<file path="config.mk">
export PLATFORM = asap7
export DESIGN_NAME = qa_stream_fifo
export DESIGN_NICKNAME = d
export VERILOG_FILES = /design/src/rtl/qa_stream_fifo_pkg.sv /design/src/rtl/qa_stream_fifo_mem.sv /design/src/rtl/qa_stream_fifo.sv
export SDC_FILE = /design/constraint.sdc
export NUM_CORES = 1
export LEC_CHECK = 0
export BUFFER_PORTS_ARGS = -buffer_cell BUFx2_ASAP7_75t_R
export CORE_ASPECT_RATIO = 1.5
export CORE_MARGIN = 1.5
export CORE_UTILIZATION = 62
export CORNER = BC
export CTS_CLUSTER_SIZE = 8
export DETAILED_ROUTE_END_ITERATION = 6
export GPL_TIMING_DRIVEN = 0
export PLACE_DENSITY_LB_ADDON = 0.1
export SKIP_LAST_GASP = 1
export SYNTH_ARGS = -nofsm -noshare
export SYNTH_HDL_FRONTEND = slang
export SYNTH_SLANG_ARGS = --single-unit
</file>
<file path="constraint.sdc">
# times in ps, capacitances in fF
create_clock -name clk_i -period 250 [get_ports clk_i]
set_clock_uncertainty 20 [all_clocks]
set_input_delay 37.5 -clock clk_i [delete_from_list [all_inputs] [get_ports clk_i]]
set_output_delay 37.5 -clock clk_i [all_outputs]
set_load 0.5 [all_outputs]
</file>
<file path="src/rtl/qa_stream_fifo_pkg.sv">
// Shared definitions for the QA stream FIFO.
// Holds default parameter values and the width helpers used by the FIFO top and
// its storage sub-module.
package qa_stream_fifo_pkg;

    localparam int unsigned DefaultWidth   = 32;
    localparam int unsigned DefaultDepth   = 16;
    localparam int unsigned DefaultSpacing = 1;

    // Occupancy needs one extra bit so that full (DEPTH) and empty (0) differ.
    function automatic int unsigned cnt_width(input int unsigned depth);
        return $clog2(depth) + 1;
    endfunction

    // Pace counter only ever holds 0..spacing-1; keep at least one bit.
    function automatic int unsigned pace_width(input int unsigned spacing);
        return (spacing > 1) ? $clog2(spacing) : 1;
    endfunction

endpackage

</file>
<file path="src/rtl/qa_stream_fifo_mem.sv">
// DEPTH x WIDTH register array for the QA stream FIFO.
// Synchronous write; registered read whose output register holds its value
// between reads and clears on reset.
//   clk_i      : clock
//   rst_i      : asynchronous active-high reset (read register only)
//   wr_en_i    : write strobe
//   wr_addr_i  : write address
//   wr_data_i  : write data
//   rd_en_i    : read strobe; loads rd_data_o from rd_addr_i
//   rd_addr_i  : read address
//   rd_data_o  : registered read data
module qa_stream_fifo_mem #(
    parameter int unsigned WIDTH = 32,
    parameter int unsigned DEPTH = 16
) (
    input  logic                     clk_i,
    input  logic                     rst_i,
    input  logic                     wr_en_i,
    input  logic [$clog2(DEPTH)-1:0] wr_addr_i,
    input  logic [WIDTH-1:0]         wr_data_i,
    input  logic                     rd_en_i,
    input  logic [$clog2(DEPTH)-1:0] rd_addr_i,
    output logic [WIDTH-1:0]         rd_data_o
);

    logic [WIDTH-1:0] mem_q [DEPTH];
    logic [WIDTH-1:0] rd_data_q;

    // Storage has no reset: entries are only read once written.
    always_ff @(posedge clk_i) begin
        if (wr_en_i) begin
            mem_q[wr_addr_i] <= wr_data_i;
        end
    end

    // Reads see pre-edge contents, so a same-address write on the same edge
    // (full FIFO, simultaneous read/write) returns the old head entry.
    always_ff @(posedge clk_i or posedge rst_i) begin
        if (rst_i) begin
            rd_data_q <= '0;
        end else if (rd_en_i) begin
            rd_data_q <= mem_q[rd_addr_i];
        end
    end

    assign rd_data_o = rd_data_q;

endmodule

</file>
<file path="src/rtl/qa_stream_fifo.sv">
// Buffered, paced sample stream stage.
// Samples strobed in on in_nd_i are queued in a DEPTH-entry FIFO and re-emitted
// no more often than once every SPACING cycles. A sample arriving while the
// FIFO is full (and not draining on the same edge) is dropped and sets a sticky
// error flag. All outputs are registered.
//   clk_i      : clock
//   reset_i    : asynchronous active-high reset
//   in_data_i  : input sample, valid with in_nd_i
//   in_nd_i    : input new-data strobe
//   out_data_o : output sample, valid with out_nd_o
//   out_nd_o   : output new-data strobe, one cycle per sample
//   count_o    : FIFO occupancy 0..DEPTH
//   error_o    : sticky overflow flag
module qa_stream_fifo
    import qa_stream_fifo_pkg::*;
#(
    parameter int unsigned WIDTH   = DefaultWidth,
    parameter int unsigned DEPTH   = DefaultDepth,
    parameter int unsigned SPACING = DefaultSpacing
) (
    input  logic                        clk_i,
    input  logic                        reset_i,
    input  logic [WIDTH-1:0]            in_data_i,
    input  logic                        in_nd_i,
    output logic [WIDTH-1:0]            out_data_o,
    output logic                        out_nd_o,
    output logic [cnt_width(DEPTH)-1:0] count_o,
    output logic                        error_o
);

    localparam int unsigned AddrW = $clog2(DEPTH);
    localparam int unsigned CntW  = cnt_width(DEPTH);
    localparam int unsigned PaceW = pace_width(SPACING);

    localparam logic [CntW-1:0]  CntFull  = CntW'(DEPTH);
    localparam logic [PaceW-1:0] PaceLoad = PaceW'(SPACING - 1);

    logic [AddrW-1:0] wr_ptr_q, wr_ptr_d;
    logic [AddrW-1:0] rd_ptr_q, rd_ptr_d;
    logic [CntW-1:0]  count_q, count_d;
    logic [PaceW-1:0] pace_q, pace_d;
    logic             error_q, error_d;
    logic             out_nd_q, out_nd_d;

    logic rd_en;
    logic wr_en;
    logic overflow;

    always_comb begin
        rd_en    = (count_q != '0) && (pace_q == '0);
        // A full FIFO still accepts a write when it frees a slot on the same edge.
        wr_en    = in_nd_i && ((count_q != CntFull) || rd_en);
        overflow = in_nd_i && !wr_en;

        wr_ptr_d = wr_en ? wr_ptr_q + AddrW'(1) : wr_ptr_q;
        rd_ptr_d = rd_en ? rd_ptr_q + AddrW'(1) : rd_ptr_q;

        count_d = count_q;
        unique case ({wr_en, rd_en})
            2'b10:   count_d = count_q + CntW'(1);
            2'b01:   count_d = count_q - CntW'(1);
            default: count_d = count_q;
        endcase

        pace_d = pace_q;
        if (rd_en) begin
            pace_d = PaceLoad;
        end else if (pace_q != '0) begin
            pace_d = pace_q - PaceW'(1);
        end

        error_d  = error_q | overflow;
        out_nd_d = rd_en;
    end

    always_ff @(posedge clk_i or posedge reset_i) begin
        if (reset_i) begin
            wr_ptr_q <= '0;
            rd_ptr_q <= '0;
            count_q  <= '0;
            pace_q   <= '0;
            error_q  <= 1'b0;
            out_nd_q <= 1'b0;
        end else begin
            wr_ptr_q <= wr_ptr_d;
            rd_ptr_q <= rd_ptr_d;
            count_q  <= count_d;
            pace_q   <= pace_d;
            error_q  <= error_d;
            out_nd_q <= out_nd_d;
        end
    end

    qa_stream_fifo_mem #(
        .WIDTH (WIDTH),
        .DEPTH (DEPTH)
    ) u_mem (
        .clk_i     (clk_i),
        .rst_i     (reset_i),
        .wr_en_i   (wr_en),
        .wr_addr_i (wr_ptr_q),
        .wr_data_i (in_data_i),
        .rd_en_i   (rd_en),
        .rd_addr_i (rd_ptr_q),
        .rd_data_o (out_data_o)
    );

    assign out_nd_o = out_nd_q;
    assign count_o  = count_q;
    assign error_o  = error_q;

endmodule

</file>
==> impl_metrics.env, run 1 <==
export IMPL_nets=3170
export IMPL_synth_area_leaders="DFFHQNx1 41%, AO21x1 14%, NOR2x1 13%"
export IMPL_reg2reg_slack_ps=3
export IMPL_dr_pass1_iters=4
export IMPL_drv_cap=0
export IMPL_final_min_clock_period_ps=247
export IMPL_multi_input_area_um2=164
export IMPL_ys_warn_count=1
export IMPL_syn2layout_area_growth_pct=14.6
export IMPL_seq_area_um2=167
export IMPL_insertion_delay_ps=78
export IMPL_synth_ff_type="DFFHQNx1"
export IMPL_final_util=0.716
export IMPL_drv_slew=0
export IMPL_hold_depth=5
export IMPL_worstHoldPathType="in -> reg"
export IMPL_synth_most_common_cell="AO21x1"
export IMPL_worstHoldEndpoint="u_mem.mem_q[0][13]"
export IMPL_vias_per_cell=7.58
export IMPL_setup_viol=0
export IMPL_r2r_cells=6
export IMPL_ys_seq_area_frac=0.461
export IMPL_synth_cell_type_count=28
export IMPL_startpoint_type="flop"
export IMPL_io_pins=74
export IMPL_dieHeight_um=32.6
export IMPL_fmax_ghz=4.05
export IMPL_syn_cell_area_um2=361
export IMPL_cts_root_buf="BUFx8"
export IMPL_wire_per_inst_um=2.56
export IMPL_hold_start="in_data_i[13]"
export IMPL_syn_inst=2779
export IMPL_dp_hpwl_um=6540
export IMPL_diodes=0
export IMPL_p_per_area_mw_per_mm2=51900
export IMPL_worstMarginPinSlew_ps=61.9
export IMPL_grt_pass1_vias=24000
export IMPL_cts_tree="built"
export IMPL_pre_cts_slack_ps=-0.138
export IMPL_fillers=2932
export IMPL_fin_ws_ps=3.03
export IMPL_post_dp_cell_area_um2=376
export IMPL_path_max_fanout=10
export IMPL_worstSetupEndpointType="flop"
export IMPL_vias=25600
export IMPL_fin_crit_sh=0.988
export IMPL_drtIter0Drc=522
export IMPL_synth_top_area_cell="DFFHQNx1"
export IMPL_drive_above_1_share=0.276
export IMPL_place_congestion=0.630
export IMPL_cts_sinks=558
export IMPL_finalHoldViolations=0
export IMPL_r2r_end="u_mem.rd_data_o[30]"
export IMPL_grt_use_total=0.139
export IMPL_crit_arrival_ps=293
export IMPL_route_detailed_drc=0
export IMPL_cts_buffers=79
export IMPL_postRouteAntennaNets=0
export IMPL_ys_ff_latch=558
export IMPL_grt_max_degree=21
export IMPL_grt_pass1_wl_um=13000
export IMPL_worstPathRequired_ps=296
export IMPL_clockBufferDepth=3
export IMPL_rsz0062_at_grt="true"
export IMPL_die_x_um=22.7
export IMPL_finalWirelength_um=8660
export IMPL_overflow=0
export IMPL_worstSetupPathType="reg -> reg"
export IMPL_start_util=0.625
export IMPL_peakVddDrop_mv=14.0
export IMPL_clkTransAtPathRegs_ps=8
export IMPL_io_buffers=72
export IMPL_die_area_um2=740
export IMPL_synth_common_cells="590 x AO21x1, 518 x NOR2x1, 512 x DFFHQNx1"
export IMPL_synth_top_area_share=0.413
export IMPL_rows=109
export IMPL_slew_headroom=0.807
export IMPL_synth_area_per_cell_um2=0.130
export IMPL_core_um2=578
export IMPL_postSynth_asyncResetShare=0.0824
export IMPL_final_cell_area_um2=414
export IMPL_outcome="finished clean"
export IMPL_h_tree_depth=3
export IMPL_rr_startpoint="rd_ptr_q[0]"
export IMPL_p_leak_nw=253
-- repair_timing --
item	4_1_cts	5_1_grt
pin swaps	0	0
hold buffers	154	0
hold endpoints to repair	548	0
setup endpoints to repair	22	22
resized for setup	3	6
setup buffers	2	0
-- final cells by class --
class,instances,area share
Clock inverter,3,0.00106
Tap cell,218,0.0153
Clock buffer,101,0.0644
Multi-Input combinational cell,1747,0.396
Tie cell,47,0.00496
Sequential cell,558,0.403
Timing Repair Buffer,230,0.0414
Inverter,228,0.0243
Buffer,244,0.0497
-- worst max-delay path, stage by stage, from the launching register on --
cell and delay (ps):
DFFASRHQNx1 54, INVx3 19, BUFx3 27, BUFx2 27, OA211x2 28, OR4x1 29, AO221x1 23
-- metrics by stage --
step	setup TNS (ps)	hold WS (ps)	cells	power (mW)
6_report	0	5.55	3376	21.5
5_1_grt	-1.64	1.93	3376	22.0
2_1_floorplan	0	20.6	2824	15.5
4_1_cts	0	0.0437	3376	21.4
3_3_place_gp	0	23.9	3114	16.6
3_5_place_dp	-0.138	24.7	3116	16.8
-- flip-flops by register name, indices dropped and copies added (netlist names) --
name / count
count_o: 5
rd_ptr_q: 4
out_nd_o: 1
u_mem.mem_q: 512
u_mem.rd_data_o: 32
wr_ptr_q: 4
-- layer usage --
metal  routed length (µm)  part of all wire  vias to the layer above  global-route usage
M1                      -                 -                     9842                   -
M2                   2860              0.33                    13900               0.301
M3                   4530              0.52                     1631               0.307
M4                    959              0.11                      246              0.0280
M5                    305             0.035                        4              0.0379
M6                      6           0.00069                        0                   0
M7                      0                 0                        -                   0
-- report_power, final --
group | leakage [nW] | switching (mW) | internal (mW)
Clock | 26.7 | 1.52 | 2.96
Sequential | 83.6 | 1.36 | 6.76
Combinational | 143 | 4.13 | 4.76
-- how the worst max path moves through the flow --
stage	startpoint	endpoint	slack (ps)	depth (start not counted)
final	rd_ptr_q[0]	u_mem.rd_data_o[30]	3	6
after global routing	rd_ptr_q[0]	u_mem.rd_data_o[21]	-0.5	7
after CTS	rd_ptr_q[0]	u_mem.rd_data_o[30]	2	7
after detailed placement	rd_ptr_q[0]	u_mem.rd_data_o[3]	-0.1	7
after global placement	rd_ptr_q[0]	u_mem.rd_data_o[9]	1	7
after floorplan	rd_ptr_q[1]	u_mem.rd_data_o[31]	34	7
-- cell families after synthesis --
| logic type | Yosys count | share of synthesized area |
|---|---|---|
| other | 2 | 0.000242 |
| and+or+nand+nor | 876 | 0.215 |
| DFF | 558 | 0.461 |
| AOI/OAI and AO/OA | 862 | 0.236 |
| xor gates and xnor gates | 9 | 0.00399 |
| buffers and inverters | 472 | 0.0843 |
-- layout by cell type, fill, tap and decap left out, types with 3 or more instances in the layout --
cell and instances:
AOI22x1 32, NAND2x1 180, DFFASRHQNx1 46, BUFx6f 24
BUFx3 64, XNOR2x2 9, DFFHQNx1 512, AND5x1 7
AND4x1 4, INVx8 3, OA211x2 192, BUFx16f 74
OR4x1 34, TIEHIx1 46, AND3x1 26, AO21x1 590
NOR2x1 518, AND2x2 84, OAI21x1 14, BUFx8 9
AO221x1 32, INVx1 224, BUFx4f 4, BUFx2 398
OR3x1 20
Note: power is estimated with default switching activity, not from simulation.
==> run 2: changes to the inputs <==
--- a/config.mk
+++ b/config.mk
@@ -8,8 +8,9 @@
 export BUFFER_PORTS_ARGS = -buffer_cell BUFx2_ASAP7_75t_R
 export CORE_ASPECT_RATIO = 1.5
 export CORE_MARGIN = 1.5
-export CORE_UTILIZATION = 62
+export CORE_UTILIZATION = 64
 export CORNER = BC
+export CTS_BUF_LIST = BUFx2_ASAP7_75t_R
 export CTS_CLUSTER_SIZE = 8
 export DETAILED_ROUTE_END_ITERATION = 6
 export GPL_TIMING_DRIVEN = 0
==> run 2 against run 1 <==
Net effect:
- utilization up 0.35 points
- hold slack better by 5.8 ps
- non-clock buffer count is 53 higher
- global-route usage rose by 0.13 points
- maximum frequency shrank 0.93%
- design area fell by 2.7%
- die area shrank 2.8%
- sequential cell count is the same
- wire length shrank 0.74%
- sequential power is 0.9% lower
- setup slack lost 2.3 ps
- register-to-register slack worse by 2 ps
- critical endpoint is now u_mem.rd_data_o[25]
- highest routed layer unchanged
==> impl_metrics.env, run 2 (synthesis results as in run 1) <==
export IMPL_setup_viol=0
export IMPL_postRouteAntennaNets=0
export IMPL_finalHoldViolations=0
export IMPL_worstSetupPathType="reg -> reg"
export IMPL_p_per_area_mw_per_mm2=47200
export IMPL_final_cell_mix="590 x AO21x1, 569 x BUFx2, 518 x NOR2x1, 512 x DFFHQNx1, 224 x INVx1"
export IMPL_rr_startpoint="rd_ptr_q[0]"
export IMPL_io_buffers=72
export IMPL_startpoint_type="flop"
export IMPL_pre_cts_slack_ps=0.591
export IMPL_drv_cap=0
export IMPL_p_leak_nw=237
export IMPL_path_max_fanout=10
export IMPL_drive_above_1_share=0.300
export IMPL_post_dp_cell_area_um2=375
export IMPL_diodes=0
export IMPL_drv_slew=0
export IMPL_top_register="u_mem.mem_q"
export IMPL_tns_ps=0
export IMPL_rsz0062_at_grt="true"
export IMPL_io_pins=74
export IMPL_nets=3232
export IMPL_vias_per_cell=7.55
export IMPL_final_util=0.720
export IMPL_wire_per_inst_um=2.47
export IMPL_place_inst=3112
export IMPL_combPwrFrac=0.472
export IMPL_fin_crit_sh=0.997
export IMPL_hold_start="in_nd_i"
export IMPL_place_congestion=0.618
export IMPL_h_tree_depth=3
export IMPL_slew_headroom=0.803
export IMPL_worstHoldPathType="in -> reg"
export IMPL_grt_pass1_wl_um=12900
export IMPL_worstSetupEndpointType="flop"
export IMPL_grt_pass1_vias=24200
export IMPL_final_cell_area_um2=403
export IMPL_worstPathRequired_ps=308
export IMPL_grt_max_degree=21
export IMPL_route_detailed_drc=0
export IMPL_drtIter0Drc=514
export IMPL_overflow=0
export IMPL_switchingPower_mw=6.76
export IMPL_syn2layout_area_growth_pct=11.5
export IMPL_cts_tree="built"
export IMPL_die_x_um=22.4
export IMPL_start_util=0.645
export IMPL_final_min_clock_period_ps=249
export IMPL_whs_ps=11.3
export IMPL_fin_ws_ps=0.697
export IMPL_core_um2=560
export IMPL_instances_no_fill=3482
export IMPL_cts_buffers=88
export IMPL_clock_power_share=0.105
export IMPL_grt_use_total=0.141
export IMPL_fmax_ghz=4.01
export IMPL_peakVddDrop_mv=12.4
export IMPL_clkTransAtPathRegs_ps=20
export IMPL_power_internal_mw=12.3
export IMPL_dr_pass1_iters=4
export IMPL_crit_arrival_ps=307
export IMPL_insertion_delay_ps=86
export IMPL_pwr_share_seq=0.423
export IMPL_rows=107
export IMPL_largest_reg_flops=512
export IMPL_clockBufferDepth=3
export IMPL_vias=26300
export IMPL_startpoint="rd_ptr_q[0]"
export IMPL_cts_sinks=558
export IMPL_dieHeight_um=32.1
export IMPL_final_common_cell="AO21x1"
export IMPL_die_area_um2=719
export IMPL_dp_hpwl_um=6520
export IMPL_finalWirelength_um=8600
export IMPL_worstMarginPinSlew_ps=63.0
export IMPL_outcome="finished clean"
export IMPL_p_sw_frac=0.355
export IMPL_cts_root_buf="BUFx2"
export IMPL_power_total_mw=19.0
## run 2: changes by cell type in the layout (fill, tap and decap cells not counted), sizes merged
| cell | change |
|---|---|
| BUF | +97 |
| INV | +13 |
## run 2: path summary, 6_finish.rpt
kind / endpoint / slack, ps / depth (start not counted)
worst max-delay path: u_mem.rd_data_o[25] / 0.7 / 9
worst min-delay path: wr_ptr_q[1] / 11 / 7
worst max register to register: u_mem.rd_data_o[25] / 0.7 / 9
worst min register to register: count_o[4] / 23 / 1
max in group asynchronous: u_mem.rd_data_o[1] / 114 / 10
min in group asynchronous: out_nd_o / 12 / 8
## run 2: timing repair
action / 4_1_cts / 5_1_grt
cloned: 0 / 1
setup endpoints to repair: 21 / 26
resized for setup: 2 / 23
hold endpoints to repair: 550 / 0
setup buffers: 2 / 5
hold buffers: 202 / 0
## run 2: worst max-delay path, cell delays in order (launching register included)
cell and delay (ps):
DFFASRHQNx1 56, BUFx3 19, BUFx6f 16, BUFx12f 17, BUFx3 17, NAND2x1 6, OA211x2 25, OR3x1 22
AND3x1 14, AO221x1 22
## run 2: routing by layer
layer	global-route usage	routed length [µm]
M2	0.298	2780
M3	0.317	4550
M4	0.0235	952
M5	0.0386	297
M6	0	11
M7	0	0
## run 2: power by group through the flow
stage          Sequential (mW)  Combinational [mW]  Clock [mW]
3_3_place_gp              8.14                8.46           0
4_1_cts                   8.04                8.82        1.99
6_report                  8.05                8.99        2.00
5_1_grt                   8.14                9.32        2.10
2_1_floorplan             8.05                7.43           0
3_5_place_dp              8.17                8.59           0
## run 2: layout make-up
type	count	area, µm²
fill	2865	157
sequential	558	167
tie	47	2.06
buffer	243	21.0
multi-input combinational	1747	164
clock buffer	145	10.6
inverter	228	10.1
timing repair buffer	284	21.2
clock inverter	16	0.933
tap	214	6.24
==> run 3: changes to the inputs <==
--- a/config.mk
+++ b/config.mk
@@ -8,13 +8,13 @@
 export BUFFER_PORTS_ARGS = -buffer_cell BUFx2_ASAP7_75t_R
 export CORE_ASPECT_RATIO = 1.5
 export CORE_MARGIN = 1.5
-export CORE_UTILIZATION = 64
+export CORE_UTILIZATION = 65
 export CORNER = BC
 export CTS_BUF_LIST = BUFx2_ASAP7_75t_R
 export CTS_CLUSTER_SIZE = 8
 export DETAILED_ROUTE_END_ITERATION = 6
-export GPL_TIMING_DRIVEN = 0
 export PLACE_DENSITY_LB_ADDON = 0.1
+export REMOVE_ABC_BUFFERS = 1
 export SKIP_LAST_GASP = 1
 export SYNTH_ARGS = -nofsm -noshare
 export SYNTH_HDL_FRONTEND = slang
==> constraint.sdc (replaced) <==
# times in ps, capacitances in fF
create_clock -name clk_i -period 290 [get_ports clk_i]
set_clock_uncertainty 20 [all_clocks]
set_input_delay 43.5 -clock clk_i [delete_from_list [all_inputs] [get_ports clk_i]]
set_output_delay 43.5 -clock clk_i [all_outputs]
set_load 0.5 [all_outputs]
==> run 3 against run 2 <==
Net effect:
- combinational power decreased by 18%
- design area fell by 2.8%
- total power is 16% lower
- sequential power decreased by 14%
- sequential cell count is the same
- die area fell by 1.4%
- final cell count fell by 5.5%
- via count fell by 5.9%
- count of clock-buffer cells in the layout rose by 6
- global-route usage down 1.3 points
- sequential share of layout area rose by 1.2 points
- non-clock buffer count decreased by 193
- critical endpoint is now u_mem.mem_q[10][8]
- highest routed layer unchanged
==> impl_metrics.env, run 3 (synthesis results as in run 1) <==
export IMPL_grt_pass1_wl_um=11800
export IMPL_clockBufferDepth=3
export IMPL_p_leak_nw=230
export IMPL_drive_above_1_share=0.262
export IMPL_largest_reg_flops=512
export IMPL_worstMarginPinSlew_ps=190
export IMPL_io_buffers=72
export IMPL_fillers=2873
export IMPL_clkTransAtPathRegs_ps=20
export IMPL_die_x_um=22.3
export IMPL_drv_slew=0
export IMPL_cts_tree="built"
export IMPL_worstHoldEndpoint="u_mem.mem_q[4][1]"
export IMPL_pre_cts_slack_ps=35.8
export IMPL_hold_depth=5
export IMPL_grt_use_total=0.127
export IMPL_reg2reg_slack_ps=19
export IMPL_nets=3040
export IMPL_insertion_delay_ps=84
export IMPL_route_detailed_drc=0
export IMPL_final_common_cell="AO21x1"
export IMPL_vias=24700
export IMPL_fmax_ghz=3.69
export IMPL_drv_cap=0
export IMPL_rr_startpoint="wr_ptr_q[3]"
export IMPL_finalWirelength_um=7650
export IMPL_worstSetupPathType="reg -> reg"
export IMPL_r2r_end="u_mem.mem_q[10][8]"
export IMPL_final_cell_mix="590 x AO21x1, 518 x NOR2x1, 512 x DFFHQNx1, 384 x BUFx2, 224 x INVx1"
export IMPL_rows=106
export IMPL_crit_arrival_ps=331
export IMPL_grt_max_degree=44
export IMPL_cts_sinks=558
export IMPL_wire_per_inst_um=2.33
export IMPL_syn2layout_area_growth_pct=8.33
export IMPL_tns_ps=0
export IMPL_whs_ps=7.80
export IMPL_worstPathRequired_ps=351
export IMPL_cts_root_buf="BUFx2"
export IMPL_diodes=0
export IMPL_final_min_clock_period_ps=271
export IMPL_die_area_um2=710
export IMPL_start_util=0.657
export IMPL_hold_start="in_data_i[1]"
export IMPL_dieHeight_um=31.9
export IMPL_path_max_fanout=20
export IMPL_core_um2=550
export IMPL_final_util=0.712
export IMPL_fin_ws_ps=19.3
export IMPL_dp_hpwl_um=4680
export IMPL_overflow=0
export IMPL_peakVddDrop_mv=9.72
export IMPL_drtIter0Drc=588
export IMPL_startpoint="wr_ptr_q[3]"
export IMPL_cts_buffers=89
export IMPL_io_pins=74
export IMPL_vias_per_cell=7.51
export IMPL_p_per_area_mw_per_mm2=41000
export IMPL_place_congestion=0.566
export IMPL_startpoint_type="flop"
export IMPL_top_register="u_mem.mem_q"
export IMPL_rsz0062_at_grt="false"
export IMPL_worstSetupEndpointType="flop"
export IMPL_finalHoldViolations=0
export IMPL_h_tree_depth=3
export IMPL_worstHoldPathType="in -> reg"
export IMPL_slew_headroom=0.407
export IMPL_fin_crit_sh=0.934
export IMPL_grt_pass1_vias=22500
export IMPL_power_total_mw=16.1
export IMPL_postRouteAntennaNets=0
export IMPL_dr_pass1_iters=4
export IMPL_setup_viol=0
export IMPL_r2r_cells=7
export IMPL_outcome="finished clean"
==> run 3: changes by cell type in the layout (fill, tap and decap cells not counted), moves of 3 or more <==
| cell | delta |
|---|---|
| AND4x2 | +3 |
| BUFx2 | -185 |
| AND5x2 | +6 |
| BUFx12f | -3 |
| BUFx6f | +30 |
| AND4x1 | -3 |
| AND5x1 | -6 |
| BUFx4f | -8 |
| BUFx3 | -21 |
| AND3x2 | +5 |
| AND3x1 | -5 |
==> run 3: how the worst max path moves through the flow <==
stage	end	slack, ps
floorplan	u_mem.rd_data_o[31]	-1267
global placement	u_mem.mem_q[9][30]	40
detailed placement	u_mem.mem_q[9][24]	36
CTS	u_mem.mem_q[10][8]	31
global route	u_mem.mem_q[10][8]	17
finish	u_mem.mem_q[10][8]	19
==> run 3: routing by layer <==
| metal | vias to the layer above | wire length [µm] | GRT usage |
|---|---|---|---|
| M4 | 150 | 899 | 0.0288 |
| M7 | - | 0 | 0 |
| M1 | 9634 | - | - |
| M3 | 1492 | 3960 | 0.282 |
| M6 | 0 | 5 | 0 |
| M2 | 13400 | 2650 | 0.281 |
| M5 | 4 | 137 | 0.0216 |
==> run 3: layout make-up <==
type | count | area [µm²] | share of cell area
sequential | 558 | 167 | 0.426
inverter | 228 | 10.1 | 0.0257
tie | 47 | 2.06 | 0.00525
timing repair buffer | 334 | 29.3 | 0.0749
multi-input combinational | 1747 | 165 | 0.422
clock buffer | 151 | 11.0 | 0.0281
tap | 212 | 6.18 | 0.0158
clock inverter | 15 | 0.875 | 0.00223
==> run 3: worst max-delay path, cell delays in order, from the launching register on <==
cell and delay, ps:
DFFASRHQNx1 66, INVx2 19, AND3x1 28, AND3x2 45, BUFx6f 30, NOR2x1 11
AO21x1 17, BUFx2 14
==> run 3: repair_timing <==
action,CTS,global route
endpoints found under the hold margin,565,58
resized for setup,0,0
setup buffers,0,0
hold buffers,147,14
==> run 3: through the flow <==
stage                     cell area, µm²  instances
after floorplan                      343       2580
after global placement               368       2965
after detailed placement             368       2965
after CTS                            391       3278
after global routing                 392       3292
final                                392       3292
==> run 3: where the power goes <==
| group | internal, mW | switching [mW] |
|---|---|---|
| clock | 0.687 | 1.06 |
| combinational | 4.03 | 3.33 |
| sequential | 5.77 | 1.19 |
